==> src/rtl/stopwatch_pkg.sv <==
// stopwatch_pkg: segment patterns, digit indices and BCD helper shared by the stopwatch display
package stopwatch_pkg;

    // Active-low segment patterns, bit order {g,f,e,d,c,b,a}
    localparam logic [6:0] SEG_0     = 7'h40;
    localparam logic [6:0] SEG_1     = 7'h79;
    localparam logic [6:0] SEG_2     = 7'h24;
    localparam logic [6:0] SEG_3     = 7'h30;
    localparam logic [6:0] SEG_4     = 7'h19;
    localparam logic [6:0] SEG_5     = 7'h12;
    localparam logic [6:0] SEG_6     = 7'h02;
    localparam logic [6:0] SEG_7     = 7'h78;
    localparam logic [6:0] SEG_8     = 7'h00;
    localparam logic [6:0] SEG_9     = 7'h10;
    localparam logic [6:0] SEG_DASH  = 7'h3F;
    localparam logic [6:0] SEG_BLANK = 7'h7F;

    // Digit index of each display position; index 7 is the leftmost digit
    localparam logic [2:0] DIG_HR_T = 3'd7;
    localparam logic [2:0] DIG_HR_U = 3'd6;
    localparam logic [2:0] DIG_MN_T = 3'd5;
    localparam logic [2:0] DIG_MN_U = 3'd4;
    localparam logic [2:0] DIG_SC_T = 3'd3;
    localparam logic [2:0] DIG_SC_U = 3'd2;
    localparam logic [2:0] DIG_CS_T = 3'd1;
    localparam logic [2:0] DIG_CS_U = 3'd0;

    // Digits whose decimal point is lit, giving hh.mm.ss.xx
    localparam logic [7:0] DP_MASK = 8'b0101_0100;

    // Tens or units BCD digit of an 8-bit binary value (meaningful below 100)
    function automatic logic [3:0] bcd_digit(input logic [7:0] v, input logic tens);
        return tens ? 4'(v / 8'd10) : 4'(v % 8'd10);
    endfunction

endpackage

==> src/rtl/seg7_decode.sv <==
// seg7_decode: BCD digit with dash/blank overrides to an active-low 7-segment pattern
module seg7_decode
    import stopwatch_pkg::*;
(
    input  logic [3:0] bcd,
    input  logic       dash,
    input  logic       blank,
    output logic [6:0] seg
);

    logic [6:0] digit;

    // Digit lookup; codes above 9 cannot occur for valid values and show blank
    always_comb begin
        case (bcd)
            4'd0:    digit = SEG_0;
            4'd1:    digit = SEG_1;
            4'd2:    digit = SEG_2;
            4'd3:    digit = SEG_3;
            4'd4:    digit = SEG_4;
            4'd5:    digit = SEG_5;
            4'd6:    digit = SEG_6;
            4'd7:    digit = SEG_7;
            4'd8:    digit = SEG_8;
            4'd9:    digit = SEG_9;
            default: digit = SEG_BLANK;
        endcase
    end

    // Blanking beats the dash, which beats the digit
    always_comb begin
        seg = blank ? SEG_BLANK : dash ? SEG_DASH : digit;
    end

endmodule

==> src/rtl/stopwatch_display.sv <==
// stopwatch_display: multiplexed 8-digit hh.mm.ss.xx display with stop blink; STOPWATCH_DISPLAY_LZB_EN blanks a leading hours zero
module stopwatch_display
    import stopwatch_pkg::*;
#(
    parameter int CLK_HZ   = 100_000_000,
    parameter int SCAN_HZ  = 1000,
    parameter int BLINK_HZ = 2
) (
    input  logic       clk,
    input  logic       rst,
    input  logic [7:0] hours,
    input  logic [7:0] minutes,
    input  logic [7:0] seconds,
    input  logic [7:0] centisec,
    input  logic       stopped,
    output logic [7:0] an,
    output logic [6:0] seg,
    output logic       dp
);

    localparam int SCAN_DIV  = CLK_HZ / SCAN_HZ;
    localparam int BLINK_DIV = CLK_HZ / (2 * BLINK_HZ);
    localparam int SW        = $clog2(SCAN_DIV + 1);
    localparam int BW        = $clog2(BLINK_DIV + 1);

    logic [SW-1:0] scan_cnt;
    logic [BW-1:0] blink_cnt;
    logic          phase;
    logic [2:0]    idx;
    logic [7:0]    sh_hr, sh_mn, sh_sc, sh_cs;
    logic [7:0]    dig_an;

    logic          tick, wrap, bwrap, phase_n;
    logic [2:0]    idx_n;
    logic [7:0]    sh_hr_n, sh_mn_n, sh_sc_n, sh_cs_n;
    logic [7:0]    val;
    logic          dash, blank;
    logic [7:0]    dig_an_n;
    logic [6:0]    seg_d;

    // Next-state view: outputs are decoded from the index and snapshot they are about to take,
    // so the first digit of a frame already shows the freshly latched values
    always_comb begin
        tick     = scan_cnt == SW'(SCAN_DIV - 1);
        wrap     = tick && idx == DIG_HR_T;
        idx_n    = tick ? idx + 3'd1 : idx;
        sh_hr_n  = wrap ? hours    : sh_hr;
        sh_mn_n  = wrap ? minutes  : sh_mn;
        sh_sc_n  = wrap ? seconds  : sh_sc;
        sh_cs_n  = wrap ? centisec : sh_cs;
        val      = idx_n[2] ? (idx_n[1] ? sh_hr_n : sh_mn_n) : (idx_n[1] ? sh_sc_n : sh_cs_n);
        dash     = val >= 8'd100;
`ifdef STOPWATCH_DISPLAY_LZB_EN
        blank    = idx_n == DIG_HR_T && sh_hr_n < 8'd10;
`else
        blank    = 1'b0;
`endif
        dig_an_n = tick ? (blank ? 8'hFF : ~(8'b1 << idx_n)) : dig_an;
        bwrap    = blink_cnt == BW'(BLINK_DIV - 1);
        phase_n  = stopped && (phase ^ bwrap);
    end

    seg7_decode u_dec (
        .bcd   (bcd_digit(val, idx_n[0])),
        .dash  (dash),
        .blank (blank),
        .seg   (seg_d)
    );

    // Scan timing, frame-wrap snapshot and per-digit registered segment/dp outputs
    always_ff @(posedge clk or posedge rst) begin
        if (rst) begin
            scan_cnt <= '0;
            idx      <= '0;
            sh_hr    <= '0;
            sh_mn    <= '0;
            sh_sc    <= '0;
            sh_cs    <= '0;
            dig_an   <= 8'hFF;
            seg      <= SEG_BLANK;
            dp       <= 1'b1;
        end else begin
            scan_cnt <= tick ? '0 : scan_cnt + 1'b1;
            idx      <= idx_n;
            sh_hr    <= sh_hr_n;
            sh_mn    <= sh_mn_n;
            sh_sc    <= sh_sc_n;
            sh_cs    <= sh_cs_n;
            dig_an   <= dig_an_n;
            if (tick) begin
                seg <= seg_d;
                dp  <= ~DP_MASK[idx_n];
            end
        end
    end

    // Blink timebase runs only while stopped, so a new stop always starts with a lit half-period
    always_ff @(posedge clk or posedge rst) begin
        if (rst) begin
            blink_cnt <= '0;
            phase     <= 1'b0;
        end else begin
            blink_cnt <= (!stopped || bwrap) ? '0 : blink_cnt + 1'b1;
            phase     <= phase_n;
        end
    end

    // Anodes follow the digit every clock and are forced off in the dark blink half
    always_ff @(posedge clk or posedge rst) begin
        if (rst) an <= 8'hFF;
        else     an <= phase_n ? 8'hFF : dig_an_n;
    end

endmodule

==> config.mk <==
export PLATFORM = asap7
export DESIGN_NAME = stopwatch_display
export DESIGN_NICKNAME = d
export VERILOG_FILES = /design/src/rtl/stopwatch_pkg.sv /design/src/rtl/seg7_decode.sv /design/src/rtl/stopwatch_display.sv
export SDC_FILE = /design/constraint.sdc
export NUM_CORES = 1
export LEC_CHECK = 0
export BUFFER_PORTS_ARGS = -buffer_cell BUFx4_ASAP7_75t_R
export CAP_MARGIN = 30
export CORE_AREA = 1 1 13.2 13.4
export CORNER = BC
export DETAILED_ROUTE_END_ITERATION = 16
export DIE_AREA = 0 0 14.2 14.4
export GPL_ROUTABILITY_DRIVEN = 0
export PLACE_DENSITY = 0.82
export SYNTH_ARGS = -nofsm -noshare
export SYNTH_HDL_FRONTEND = slang
export SYNTH_SLANG_ARGS = --single-unit
export TNS_END_PERCENT = 50
==> constraint.sdc <==
# times in ps, capacitances in fF
create_clock -name clk -period 550 [get_ports clk]
set_input_delay 27.5 -clock clk [delete_from_list [all_inputs] [get_ports clk]]
set_output_delay 27.5 -clock clk [all_outputs]
set_load 2 [all_outputs]
======== After elaboration in Yosys (flattened, before gate mapping) ========
Memory sizes are Yosys's and may differ from the RTL's.
Index checks and enable logic that the tools add are counted.
Widths: inputs -> output; s select.
operators by class
  bitwise operators ....................... 3
  order comparisons ....................... 2
  reduce and logical (&&, ||, !) cells .... 4
  multiplexer cells ....................... 15
  divide/modulo/power cells ............... 2
  shift-type cells ........................ 1
  add/sub/neg operators ................... 3
  equal/unequal tests ..................... 3
operator list
  operator               count
  $mux 8                 9
  $add 25x1->25 const B  1
  $eq 25x25->1 const B   1
  $mux 25                1
  $add 17x1->17 const B  1
  $eq 17x17->1 const B   1
  $mux 17                1
  $div 8x4->8 const B    1
  $ge 8x7->1 const B     1
  $mod 8x4->8 const B    1
  $not 8->8              1
  $shl 1x3->8 const A    1
  $mux 7                 1
  $lt 3x4->1 const B     1
  $mux 4                 1
  $add 3x1->3 const B    1
  $eq 3x3->1 const B     1
  $mux 3                 1
  $logic_and 1x1->1      2
  $logic_not 1->1        1
  $logic_or 1x1->1       1
  $mux 1                 1
  $not 1->1              1
  $xor 1x1->1            1
word-level totals
  memories kept ........................... 2
  word-level logic and storage cells ...... 47
  ROM bits ................................ 120
  output and inout bits ................... 16
  flip-flop bits (word level) ............. 102
  input port bits ......................... 35
memories
  memory           depth  bits a word  rd ports  clocked after memory_dff  wr ports  line                     text
  (no name shown)  16     7            1         0                         0         seg7_decode.sv:15        case (bcd)
  (no name shown)  8      1            1         0                         0         stopwatch_display.sv:92  dp <= ~DP_MASK[idx_n];

======== Longest topological paths before layout ========
Gate-level depths: netlist of run 1.
An unclocked memory read counts as a cell.
  depth in word-level cells ............... 9
  mapped depth ............................ 17
  mapped depth without buffers ............ 14

======== Cells and area by module ========
Synthesis of run 1 repeated with hierarchy kept, for this count alone.
second synthesis, totals
  cells, all modules ...................... 623
  area, all modules ....................... 92.262 um^2
modules (own cells, without submodules)
  module             times used  cells an instance  sequential area each (um^2)  area each (um^2)
  stopwatch_display  1           591                38.666                       89.419
  seg7_decode        1           32                 0.000                        2.843

======== Worst setup path before layout of run 1 ========
Ideal clock, no wire load.
  path type ............................... flip-flop to flip-flop
  from .................................... reg scan_cnt[11]
  to ...................................... reg seg[4]
  buffers on the path ..................... 0
  data arrival time ....................... 438.5 ps
  period minus slack after synthesis ...... 453.0 ps
  stages on the path, launching flop included .. 15
  path slack .............................. 97.0 ps
  setup time .............................. 14.6 ps
  required time ........................... 535.4 ps
  path through ............................ DFFASRHQNx1 > AND4x1 > AND5x2 > AND5x2 > OA211x2 > AO32x1 > AOI221x1 > OA211x2 > AO221x1 > OAI22x1 > AOI221x1 > OA31x2 > AO221x1 > AO32x1 > INVx2
on the way
  cells in the longest elaborated chain, start to end .. 9
  elaborated cells between the ends (all ways) .. 16
  those cells by class .................... div (2); order compare (1); eq/ne (1); mux (10); reduce/logical (1); memory (1)
RTL lines
  what                                               line                     text
  from (decl)                                        stopwatch_display.sv:26  logic [SW-1:0] scan_cnt;
  from (signal assigned)                             stopwatch_display.sv:83  scan_cnt <= tick ? '0 : scan_cnt + 1'b1;
  $eq 17x17->1 (*)                                   stopwatch_display.sv:44  tick = scan_cnt == SW'(SCAN_DIV - 1);
  $logic_and 1x1->1                                  stopwatch_display.sv:45  wrap = tick && idx == DIG_HR_T;
  $mux 8, on equally long branches                   n/a
  $mux 8 (2 in series)                               stopwatch_display.sv:51  val = idx_n[2] ? (idx_n[1] ? sh_hr_n : sh_mn_n) : (idx_n[1] ? sh_sc_n : sh_cs_n);
  $mod 8x4->8 / $div 8x4->8 (equally long branches)  stopwatch_pkg.sv:33      return tens ? 4'(v / 8'd10) : 4'(v % 8'd10);
  $mux 4                                             stopwatch_pkg.sv:33
  $mem_v2 16x7                                       n/a
  $mux 7                                             seg7_decode.sv:32        seg = blank ? SEG_BLANK : dash ? SEG_DASH : digit;
  to (signal assigned)                               stopwatch_display.sv:91  seg <= seg_d;
  to (decl)                                          stopwatch_display.sv:17  output logic [6:0] seg,
Every way passes the cells marked *; elsewhere a longest branch is shown, timed or not.
A chain may end at the register's enable or synchronous reset.

======== Worst setup path in the final report of run 1 ========
  from .................................... reg scan_cnt[5]
  to ...................................... reg seg[4]
Same word-level chain as after synthesis.

==> impl_metrics.py, run 1 <==
metrics = {
    "outcome": {
        "status": "finished clean",
    },
    "timing": {
        "drv_slew": 0,
        "hold_violations": 0,
        "setup_tns_ps": 0,
        "skew_ps": 7.202,
        "finalCritPeriodShare": 0.9627,
        "fmax_ghz": 1.889,
        "relSlewSlack": 0.5879,
        "hold_ws_ps": 4.198,
        "period_minus_slack_ps": 529.5,
        "setup_viol": 0,
        "tightest_slew_ps": 131.9,
        "rsz0062_at_grt": "false",
    },
    "worst_hold_path": {
        "worstHoldStart": "hours[7]",
        "min_delay_path_depth": 4,
        "hold_path_class": "in -> reg",
        "min_to": "sh_hr[7]$_DFF_PP0_",
    },
    "clocking": {
        "cts_buffers": 9,
        "cts.sinks": 102,
        "htree_levels": 3,
        "ctsResizeCount": 0,
        "clockRootBuffer": "BUFx4",
        "clkTransAtPathRegs_ps": 26,
        "insertion_delay_ps": 53,
        "cts_tree": "built",
        "clk_path_buf_depth": 2,
    },
    "pwr": {
        "p_int_mw": 0.2404,
        "p_leak_nw": 54.13,
        "clockPowerShare": 0.456,
        "seqPwrFrac": 0.460,
        "pwr-share-comb": 0.084,
        "peakVddDrop_mv": 1.572,
        "switchingPower_mw": 0.1271,
        "switching_share": 0.3457,
        "power.density_nw_per_um2": 3584,
        "power_mw": 0.3676,
    },
    "route": {
        "drc": 0,
        "wl_per_cell_um": 1.933,
        "via_per_inst": 7.305,
        "vias": 6282,
        "dr_wl_m4_um": 171,
        "m2Wirelength_um": 591,
        "wl_um": 1662,
        "postRouteAntennaNets": 0,
        "first_pass_iters": 4,
        "drtIter0Drc": 206,
        "wl_m3_um": 861,
    },
    "synthesis": {
        "ys_seq_elements": 102,
        "synth_cell_types": 41,
        "syn_inst": 598,
        "yosys_warnings": 1,
        "ys_seq_area_frac": 0.4436,
        "syn_area_per_cell_um2": 0.1458,
        "synthesis.area_um2": 87.16,
    },
    "final_layout": {
        "postLayoutCoreUtil": 0.6947,
        "syn2layout_area_growth_pct": 17.67,
        "multi_input_area_um2": 43.40,
        "nets": 800,
        "seqCellArea_um2": 38.67,
        "fillerInstances": 721,
        "diodes": 0,
        "drive_gt1_frac": 0.2636,
    },
    "setup_path": {
        "criticalPathCategory": "reg -> reg",
        "r2r_start": "scan_cnt[5]$_DFF_PP0_",
        "cp.arrival_ps": 567,
        "r2r_slack_ps": 21,
        "critPathCaptureType": "flip-flop",
        "cp_data_required_time_ps": 587,
        "cp-start-kind": "flip-flop",
        "reg2reg_depth": 15,
        "worstPathMaxFanout": 40,
        "r2r-end": "seg[4]$_DFFE_PP1P_",
    },
    "placed_design": {
        "dp.final_hpwl_um": 1248,
        "portBuffers": 50,
    },
    "floorplanning": {
        "num_rows": 45,
        "core_um2": 147.6,
        "die_y_um": 14.40,
        "dieArea_um2": 204.5,
        "start_util": 0.5904,
        "dieWidth_um": 14.20,
        "ioPinCount": 51,
    },
    "global_routing": {
        "overflow": 0,
        "grt_start_max_net_pins": 41,
        "grt_pass1_wl_um": 2725,
        "first_global_vias": 5699,
        "track_usage": 0.1011,
    },
    "flow_run": {
        "maxCapViolations": 0,
    },
}
==> worst max-delay path by stage <==
stage / cells after the start / from / to
after CTS: 14 / scan_cnt[0]$_DFF_PP0_ / seg[4]$_DFFE_PP1P_
final: 15 / scan_cnt[5]$_DFF_PP0_ / seg[4]$_DFFE_PP1P_
after detailed placement: 14 / scan_cnt[0]$_DFF_PP0_ / seg[4]$_DFFE_PP1P_
after global routing: 15 / scan_cnt[5]$_DFF_PP0_ / seg[4]$_DFFE_PP1P_
after floorplan: 14 / scan_cnt[11]$_DFF_PP0_ / seg[4]$_DFFE_PP1P_
after global placement: 14 / scan_cnt[0]$_DFF_PP0_ / seg[4]$_DFFE_PP1P_
==> Yosys cell counts (all sizes together) <==
master	instances	share of area
BUF	27	0.025
XOR2	10	0.018
AND4	25	0.029
AO32	8	0.011
AOI211	1	0.0020
XNOR2	11	0.020
INV	66	0.033
OAI21	26	0.035
NOR3	3	0.0055
AND3	38	0.038
MAJ	2	0.0030
AND2	20	0.021
AO21	32	0.032
AO31	3	0.0080
AO221	9	0.015
OA211	11	0.015
AOI221	7	0.016
OA21	16	0.019
OR5	9	0.012
DFFASRHQN	102	0.44
OR3	41	0.041
AO22	1	0.0015
OA22	1	0.0017
OR2	21	0.021
AOI22	6	0.010
NOR2	10	0.011
AND5	4	0.0094
TIEHI	1	0.00050
AOI21	11	0.015
NAND3	1	0.0018
OAI22	2	0.0033
OR4	6	0.0070
OA31	5	0.013
NAND2	62	0.062
==> cell families (layout without fill, tap and decap cells) <==
| kind of cell | count (synthesis) | after routing | share of synthesized area |
|---|---|---|---|
| DFF | 102 | 102 | 0.4436 |
| buffers and inverters | 93 | 164 | 0.05788 |
| and+or+nand+nor | 240 | 240 | 0.2598 |
| xor gates and xnor gates | 21 | 21 | 0.03881 |
| AOI/OAI and AO/OA | 139 | 139 | 0.1964 |
| other | 1 | 102 | 0.0005018 |
| adders and majority gates | 2 | 2 | 0.003011 |
==> layout make-up <==
cell class              count  share of cell area
clock buffers              10             0.01066
clock inverters             6             0.01479
multi-input cells         402              0.4232
inverters                  66             0.02843
tie cells                 102             0.04350
repair buffers             82             0.07677
well taps                  90             0.02559
flip-flops and latches    102              0.3770
==> power groups by stage <==
stage               Clock [mW]  Sequential (mW)  Combinational (mW)
global route             0.176            0.169              0.0326
CTS                      0.168            0.169              0.0305
finish                   0.167            0.169              0.0309
floorplan                    0            0.175              0.0150
detailed placement           0            0.175              0.0271
global placement             0            0.175              0.0259
==> timing repair <==
action                                 4_1_cts  5_1_grt
setup buffers                                0        0
endpoints found under the hold margin       26        0
hold buffers                                22        0
==> sequential cells by signal (all words and copies together), names as in the netlist, 7 cells and up <==
signal	cells
sh_cs	8
sh_mn	8
dig_an	8
sh_hr	8
scan_cnt	17
an	8
sh_sc	8
seg	7
blink_cnt	25
==> stage by stage <==
step / instances / setup slack, ps / cell area (um^2)
5_1_grt: 860 / 5.327 / 102.6
3_3_place_gp: 821 / 46.82 / 98.02
2_1_floorplan: 699 / 96.97 / 91.58
4_1_cts: 860 / 34.90 / 102.6
6_report: 860 / 20.52 / 102.6
3_5_place_dp: 822 / 39.97 / 98.34
==> cell usage in the layout, fill, tap and decap left out, types with 3 or more instances in the layout <==
cell type,n
XOR2x2,10
AOI21x1,11
INVx1,64
OA21x2,16
OR3x1,41
BUFx3,8
TIEHIx1,102
NOR3x1,3
AND3x1,38
OR2x2,21
NOR2x1,8
OR5x1,9
AND2x2,19
OAI21x1,26
OA31x2,5
OR4x1,6
OA211x2,11
XNOR2x2,10
DFFASRHQNx1,102
AO32x1,8
AO21x1,32
CKINVDCx6p67,3
BUFx2,22
AND4x1,25
AOI22x1,6
BUFx4,59
AOI221x1,7
AO221x1,9
AO31x2,3
NAND2x1,62
==> critical path, cell delays in order (launching register included) <==
cell         delay, ps
DFFASRHQNx1         60
NAND2x1             11
OR5x1               46
OR4x1               48
BUFx6f              30
NAND2x1             21
OAI21x1             15
AO221x1             52
OA211x2             45
AO221x1             24
OAI22x1             22
AOI221x1            25
OA31x2              30
AO221x1             31
AO32x1              27
INVx2                6
==> layer usage <==
layer  up-vias  share of wire  global-route usage
M7           -              0                   0
M6           0              0                   0
M5           0          0.022             0.02743
M4          33           0.10             0.02256
M3         446           0.52              0.2052
M2        3466           0.36              0.2403
M1        2337              -                   -
Note: power is estimated with default switching activity, not from simulation.
==> run 2, diff against run 1 <==
--- a/config.mk
+++ b/config.mk
@@ -7,13 +7,15 @@
 export LEC_CHECK = 0
 export BUFFER_PORTS_ARGS = -buffer_cell BUFx4_ASAP7_75t_R
 export CAP_MARGIN = 30
-export CORE_AREA = 1 1 13.2 13.4
+export CORE_AREA = 1 1 13.6 13.8
 export CORNER = BC
 export DETAILED_ROUTE_END_ITERATION = 16
-export DIE_AREA = 0 0 14.2 14.4
+export DIE_AREA = 0 0 14.6 14.8
 export GPL_ROUTABILITY_DRIVEN = 0
 export PLACE_DENSITY = 0.82
 export SYNTH_ARGS = -nofsm -noshare
 export SYNTH_HDL_FRONTEND = slang
+export SYNTH_HIERARCHICAL = 1
+export SYNTH_MINIMUM_KEEP_SIZE = 0
 export SYNTH_SLANG_ARGS = --single-unit
 export TNS_END_PERCENT = 50
==> run 2 against run 1 <==
- clock skew is 3.5 ps lower
- final cell count up 1.7%
- global-route usage fell by 0.66 points
- first-iteration DRC count decreased by 4.4%
- utilization shrank 2.7 points
- maximum frequency fell by 1.9%
- sequential share of layout area is 1.3 points lower
- register-to-register slack worse by 10 ps
- sequential cell count did not move
- critical path depth up 5
- critical path type unchanged
- sequential power shrank 9%
==> impl_metrics.py, run 2 <==
metrics = {
    "synthesis": {
        "synth_compound_area_frac": 0.2089,
        "ys_seq_area_frac": 0.4191,
        "synth-simple-area-share": 0.2713,
        "synthesis.area_um2": 92.26,
        "synth_top_cell_by_area": "DFFASRHQNx1",
        "synth_common_cells": "102 x DFFASRHQNx1, 72 x NAND2x1, 46 x AND2x2",
        "syn_area_per_cell_um2": 0.1481,
        "yosysMostFrequentCell": "DFFASRHQNx1",
        "synth_cell_types": 41,
        "ys_seq_elements": 102,
        "synth_xor_area_frac": 0.03650,
        "synthAdderAreaFrac": 0.004267,
        "synth_comb_area_leader": "simple AND/OR/NAND/NOR gates",
        "yosys_warnings": 33,
        "synth_flop_cell": "DFFASRHQNx1",
        "synthTopCellsByArea": "DFFASRHQNx1 42%, NAND2x1 6.8%, AO211x2 5.3%",
        "synth_top_area_frac": 0.4191,
        "async_flop_share": 1.000,
        "syn_inst": 623,
    },
    "timing": {
        "fmax_ghz": 1.853,
        "period_minus_slack_ps": 539.7,
        "finalCritPeriodShare": 0.9813,
        "skew_ps": 3.718,
        "hold_ws_ps": 6.964,
        "setup_ws_ps": 10.28,
        "tightest_slew_ps": 187.1,
        "rsz0062_at_grt": "false",
        "setup_viol": 0,
        "hold_violations": 0,
        "setup_tns_ps": 0,
        "drv_slew": 0,
        "relSlewSlack": 0.4152,
    },
    "floorplanning": {
        "dieWidth_um": 14.60,
        "die_y_um": 14.80,
        "num_rows": 47,
        "ioPinCount": 51,
        "start_util": 0.5803,
        "dieArea_um2": 216.1,
        "core_um2": 159.0,
    },
    "global_routing": {
        "overflow": 0,
        "grt_most_used_layer": "M3",
        "first_global_vias": 5790,
        "track_usage": 0.09460,
        "grtUsagem3": 0.2092,
        "grtUsagem4": 0.03230,
        "grt_pass1_wl_um": 2688,
        "grt_use_m2": 0.2000,
        "grt_start_max_net_pins": 79,
    },
    "route": {
        "drc": 0,
        "drtIter0Drc": 197,
        "postRouteAntennaNets": 0,
        "first_pass_iters": 6,
        "vias": 6202,
        "via_per_inst": 7.088,
        "wl_um": 1611,
        "wl_per_cell_um": 1.841,
    },
    "final_layout": {
        "largest_reg_flops": 25,
        "drive_gt1_frac": 0.3496,
        "multi_input_area_um2": 48.08,
        "seqCellArea_um2": 38.67,
        "syn2layout_area_growth_pct": 14.98,
        "design_area_um2": 106.1,
        "final_cell_mix": "102 x DFFASRHQNx1, 102 x TIEHIx1, 72 x NAND2x1, 59 x BUFx4, 46 x AND2x2",
        "diodes": 0,
        "top_register": "blink_cnt",
        "nets": 811,
        "top_regs": "blink_cnt x25, scan_cnt x17",
        "fillerInstances": 786,
    },
    "setup_path": {
        "cp.arrival_ps": 577,
        "reg2reg_depth": 20,
        "crit_path_start": "scan_cnt[2]$_DFF_PP0_",
        "worstPathMaxFanout": 25,
        "r2r_start": "scan_cnt[2]$_DFF_PP0_",
        "critPathCapture": "seg[6]$_DFFE_PP1P_",
        "cp-start-kind": "flip-flop",
        "critPathCaptureType": "flip-flop",
        "criticalPathCategory": "reg -> reg",
        "cp_data_required_time_ps": 588,
        "r2r_slack_ps": 10,
        "r2r-end": "seg[6]$_DFFE_PP1P_",
    },
    "outcome": {
        "status": "finished clean",
    },
    "flow_run": {
        "maxCapViolations": 0,
    },
    "placed_design": {
        "portBuffers": 50,
        "place_area_um2": 103.0,
        "place_ws_ps": 14.78,
        "dp.final_hpwl_um": 1193,
    },
    "pwr": {
        "p_leak_nw": 57.58,
        "peakVddDrop_mv": 1.618,
        "power.density_nw_per_um2": 3434,
        "power_mw": 0.3643,
    },
    "clocking": {
        "insertion_delay_ps": 51,
        "cts_tree": "built",
        "clkTransAtPathRegs_ps": 23,
        "cts_buffers": 9,
        "cts.sinks": 102,
        "clockRootBuffer": "BUFx4",
        "clk_path_buf_depth": 2,
        "htree_levels": 3,
    },
    "worst_hold_path": {
        "hold_path_class": "in -> reg",
    },
}
-- run 2: worst max-delay path, cell delays in order (launching register included) --
cell	delay (ps)
DFFASRHQNx1	51
OR5x1	39
OR5x1	37
OR5x1	34
XNOR2x2	27
BUFx6f	20
AO211x2	25
AND4x2	40
BUFx3	22
AND3x1	25
OAI21x1	8
AND5x1	23
AOI211x1	25
OR2x2	22
AO31x2	26
AO21x1	15
AND2x2	16
OR3x1	12
AO21x2	14
OR2x2	13
OA21x2	15
-- run 2: cell type report --
type                            instances  area share
Tap cell                               94     0.02584
Clock buffer                           13     0.01594
Tie cell                              104     0.04288
Multi-Input combinational cell        437      0.4533
Inverter                               44     0.01979
Clock inverter                          3    0.004948
Timing Repair Buffer                   78     0.07284
Sequential cell                       102      0.3645
-- run 2: stage by stage --
step                instances  utilization
finish                    875       0.6673
global route              875       0.6673
CTS                       872       0.6655
detailed placement        848       0.6479
global placement          848       0.6479
floorplan                 725            -
-- run 2: what timing repair did --
action / CTS / global route
hold buffers: 8 / 0
endpoints found under the hold margin: 28 / 0
setup buffers: 0 / 3
endpoints found under the setup margin: 0 / 1
gates resized for setup: 0 / 1
-- run 2: worst min-delay path by stage --
stage	cells past startpoint	slack, ps	from	endpoint
finish	3	7	hours[0]	sh_hr[0]$_DFF_PP0_
global route	3	4	hours[0]	sh_hr[0]$_DFF_PP0_
CTS	3	6	hours[0]	sh_hr[0]$_DFF_PP0_
detailed placement	1	38	dig_an[2]$_DFF_PP1_	dig_an[2]$_DFF_PP1_
global placement	1	38	dig_an[2]$_DFF_PP1_	dig_an[2]$_DFF_PP1_
floorplan	1	26	stopped	blink_cnt[1]$_DFF_PP0_
-- run 2: cell families after synthesis --
logic type | count (synthesis)
simple gates | 276
compound gates | 137
flops | 102
buf+inv | 82
xor+xnor | 21
fa+ha+maj | 3
other cells | 2
-- run 2: report_power, final --
part,internal [mW],leakage [nW],switching [mW]
registers,0.154,10.3,0.000823
logic,0.0110,45.6,0.0164
clock network,0.0839,1.71,0.0986
-- run 2: per-layer routing --
layer	up-vias	routed length, um	part of all wire
M3	378	873	0.54
M6	0	0	0
M2	3426	570	0.35
M1	2358	-	-
M5	0	23	0.014
M7	-	0	0
M4	40	142	0.088
==> run 3, diff against run 2 <==
--- a/config.mk
+++ b/config.mk
@@ -13,6 +13,7 @@
 export DIE_AREA = 0 0 14.6 14.8
 export GPL_ROUTABILITY_DRIVEN = 0
 export PLACE_DENSITY = 0.82
+export SETUP_SLACK_MARGIN = 40.0
 export SYNTH_ARGS = -nofsm -noshare
 export SYNTH_HDL_FRONTEND = slang
 export SYNTH_HIERARCHICAL = 1
==> constraint.sdc (replaced) <==
# times in ps, capacitances in fF
create_clock -name clk -period 680 [get_ports clk]
set_input_delay 34 -clock clk [delete_from_list [all_inputs] [get_ports clk]]
set_output_delay 34 -clock clk [all_outputs]
set_load 2 [all_outputs]
==> run 3 against run 2 <==
- final cell count fell by 2.1%
- utilization fell by 0.96 points
- via count rose by 0.18%
- maximum frequency fell by 10%
- sequential share of layout area rose by 0.53 points
- clock power fell by 25%
- power fell by 22%
- clock skew rose by 1.4 ps
- wire length rose by 2.7%
- clock-buffer cell count fell by 3
- largest power group unchanged
- largest cell class unchanged
- critical path depth did not move
==> impl_metrics.py, run 3 (same netlist as run 2, synthesis figures left out) <==
metrics = {
    "outcome": {
        "status": "finished clean",
    },
    "timing": {
        "setup_viol": 0,
        "drv_slew": 0,
        "hold_ws_ps": 2.260,
        "finalCritPeriodShare": 0.8850,
        "hold_violations": 0,
        "setup_tns_ps": 0,
        "rsz0062_at_grt": "false",
        "relSlewSlack": 0.3120,
        "tightest_slew_ps": 220.2,
        "period_minus_slack_ps": 601.8,
        "fmax_ghz": 1.662,
        "skew_ps": 5.099,
        "setup_ws_ps": 78.23,
    },
    "pwr": {
        "power.density_nw_per_um2": 2701,
        "p_leak_nw": 54.74,
        "peakVddDrop_mv": 1.153,
    },
    "global_routing": {
        "grt_pass1_wl_um": 2738,
        "grt_use_m2": 0.2115,
        "track_usage": 0.09701,
        "first_global_vias": 5765,
        "grt_most_used_layer": "M3",
        "overflow": 0,
        "grtUsagem3": 0.2127,
        "grtUsagem4": 0.02602,
        "grt_start_max_net_pins": 57,
    },
    "setup_path": {
        "reg2reg_depth": 20,
        "r2r_slack_ps": 78,
        "cp.arrival_ps": 649,
        "cp_data_required_time_ps": 727,
        "critical_path_buf_inv_count": 2,
        "max_stage_delay_ps": 63,
        "worstPathMaxFanout": 26,
        "worstPathCellList": "OR5x1, OR5x1, OR4x2, BUFx6f, NAND2x1, AOI211x1, OR4x1, BUFx3, NOR3x1, AO32x1, AND3x1, AOI221x1, AO21x1, AO21x1, AO21x1, AND2x2, OR3x1, AO21x2, OR2x2, OA21x2",
        "crit_family": "simple AND/OR/NAND/NOR gates",
        "critPathCaptureType": "flip-flop",
        "r2r_start": "scan_cnt[0]$_DFF_PP0_",
        "crit_top_cell": "AO21x1",
        "criticalPathCategory": "reg -> reg",
        "cp_slowest_cell": "OR4x2",
        "cp-start-kind": "flip-flop",
        "r2r-end": "seg[6]$_DFFE_PP1P_",
    },
    "final_layout": {
        "top_regs": "blink_cnt x25, scan_cnt x17",
        "final_cell_mix": "102 x DFFASRHQNx1, 102 x TIEHIx1, 72 x NAND2x1, 59 x BUFx4, 46 x AND2x2",
        "largest_reg_flops": 25,
        "postLayoutCoreUtil": 0.6576,
        "drive_gt1_frac": 0.3342,
        "diodes": 0,
        "nets": 793,
        "syn2layout_area_growth_pct": 13.32,
        "post_layout_nonfiller_instances": 857,
        "top_register": "blink_cnt",
    },
    "floorplanning": {
        "start_util": 0.5803,
        "dieArea_um2": 216.1,
        "die_y_um": 14.80,
        "core_um2": 159.0,
        "num_rows": 47,
        "ioPinCount": 51,
        "dieWidth_um": 14.60,
    },
    "route": {
        "postRouteAntennaNets": 0,
        "wl_per_cell_um": 1.930,
        "wl_um": 1654,
        "first_pass_iters": 3,
        "vias": 6213,
        "drtIter0Drc": 256,
        "drc": 0,
        "via_per_inst": 7.250,
    },
    "clocking": {
        "cts.sinks": 102,
        "clkTransAtPathRegs_ps": 24,
        "clk_path_buf_depth": 2,
        "cts_tree": "built",
        "cts_buffers": 9,
        "insertion_delay_ps": 52,
        "clockRootBuffer": "BUFx4",
        "htree_levels": 3,
    },
    "placed_design": {
        "portBuffers": 50,
        "dp.final_hpwl_um": 1188,
        "dp.cells": 837,
        "place_ws_ps": 89.46,
    },
    "worst_hold_path": {
        "min_to": "sh_sc[0]$_DFF_PP0_",
        "min_delay_path_depth": 2,
        "hold_path_class": "in -> reg",
        "worstHoldStart": "seconds[0]",
    },
    "flow_run": {
        "maxCapViolations": 0,
    },
}
run 3: cell types whose count changed in the layout (fill, tap and decap cells not counted), sizes merged:
cell | previous run | this run
BUF | 91 | 70
CKINVDC | 1 | 3
INV | 46 | 47
run 3: layer usage:
metal  wire (um)  vias up
M1             -     2322
M2           596     3496
M3           891      363
M4           135       32
M5            30        0
M6             0        0
M7             0        -
run 3: worst max path at each step:
stage	startpoint	endpoint	slack, ps	cells past startpoint
after floorplan	scan_cnt[0]$_DFF_PP0_	seg[6]$_DFFE_PP1P_	159	22
after global placement	scan_cnt[0]$_DFF_PP0_	seg[6]$_DFFE_PP1P_	103	19
after detailed placement	scan_cnt[0]$_DFF_PP0_	seg[6]$_DFFE_PP1P_	89	20
after CTS	scan_cnt[0]$_DFF_PP0_	seg[6]$_DFFE_PP1P_	87	20
after global routing	scan_cnt[0]$_DFF_PP0_	seg[6]$_DFFE_PP1P_	62	20
final	scan_cnt[0]$_DFF_PP0_	seg[6]$_DFFE_PP1P_	78	20
run 3: worst register-to-register path: cells and delay by family, from the launching register on:
family,cells,stage delay (ps)
buffers and inverters,2,81
DFF,1,58
and+or+nand+nor,10,304
AOI/OAI and AO/OA,8,157
run 3: layout make-up:
type | count | area (um^2)
clock inverter | 6 | 1.298
multi-input combinational | 437 | 48.08
fill | 789 | 54.43
tie | 104 | 4.549
clock buffer | 10 | 1.094
inverter | 44 | 2.085
timing repair buffer | 60 | 6.036
sequential | 102 | 38.67
tap | 94 | 2.741
run 3: through the flow:
stage	power [mW]	area, um^2
detailed placement	0.1502	101.9
global placement	0.1500	101.9
floorplan	0.1417	96.72
CTS	0.2825	104.3
global route	0.2914	104.6
finish	0.2824	104.6
run 3: timing repair:
item	in CTS	in global routing
resized for setup	0	0
hold endpoints to repair	0	4
setup buffers	0	0
hold buffers	0	4
run 3: where the power goes:
group	leakage (nW)	internal [mW]	switching, mW
combinational	43.1	0.00837	0.0132
sequential	10.3	0.124	0.000632
clock	1.43	0.0477	0.0881
total	54.7	0.180	0.102
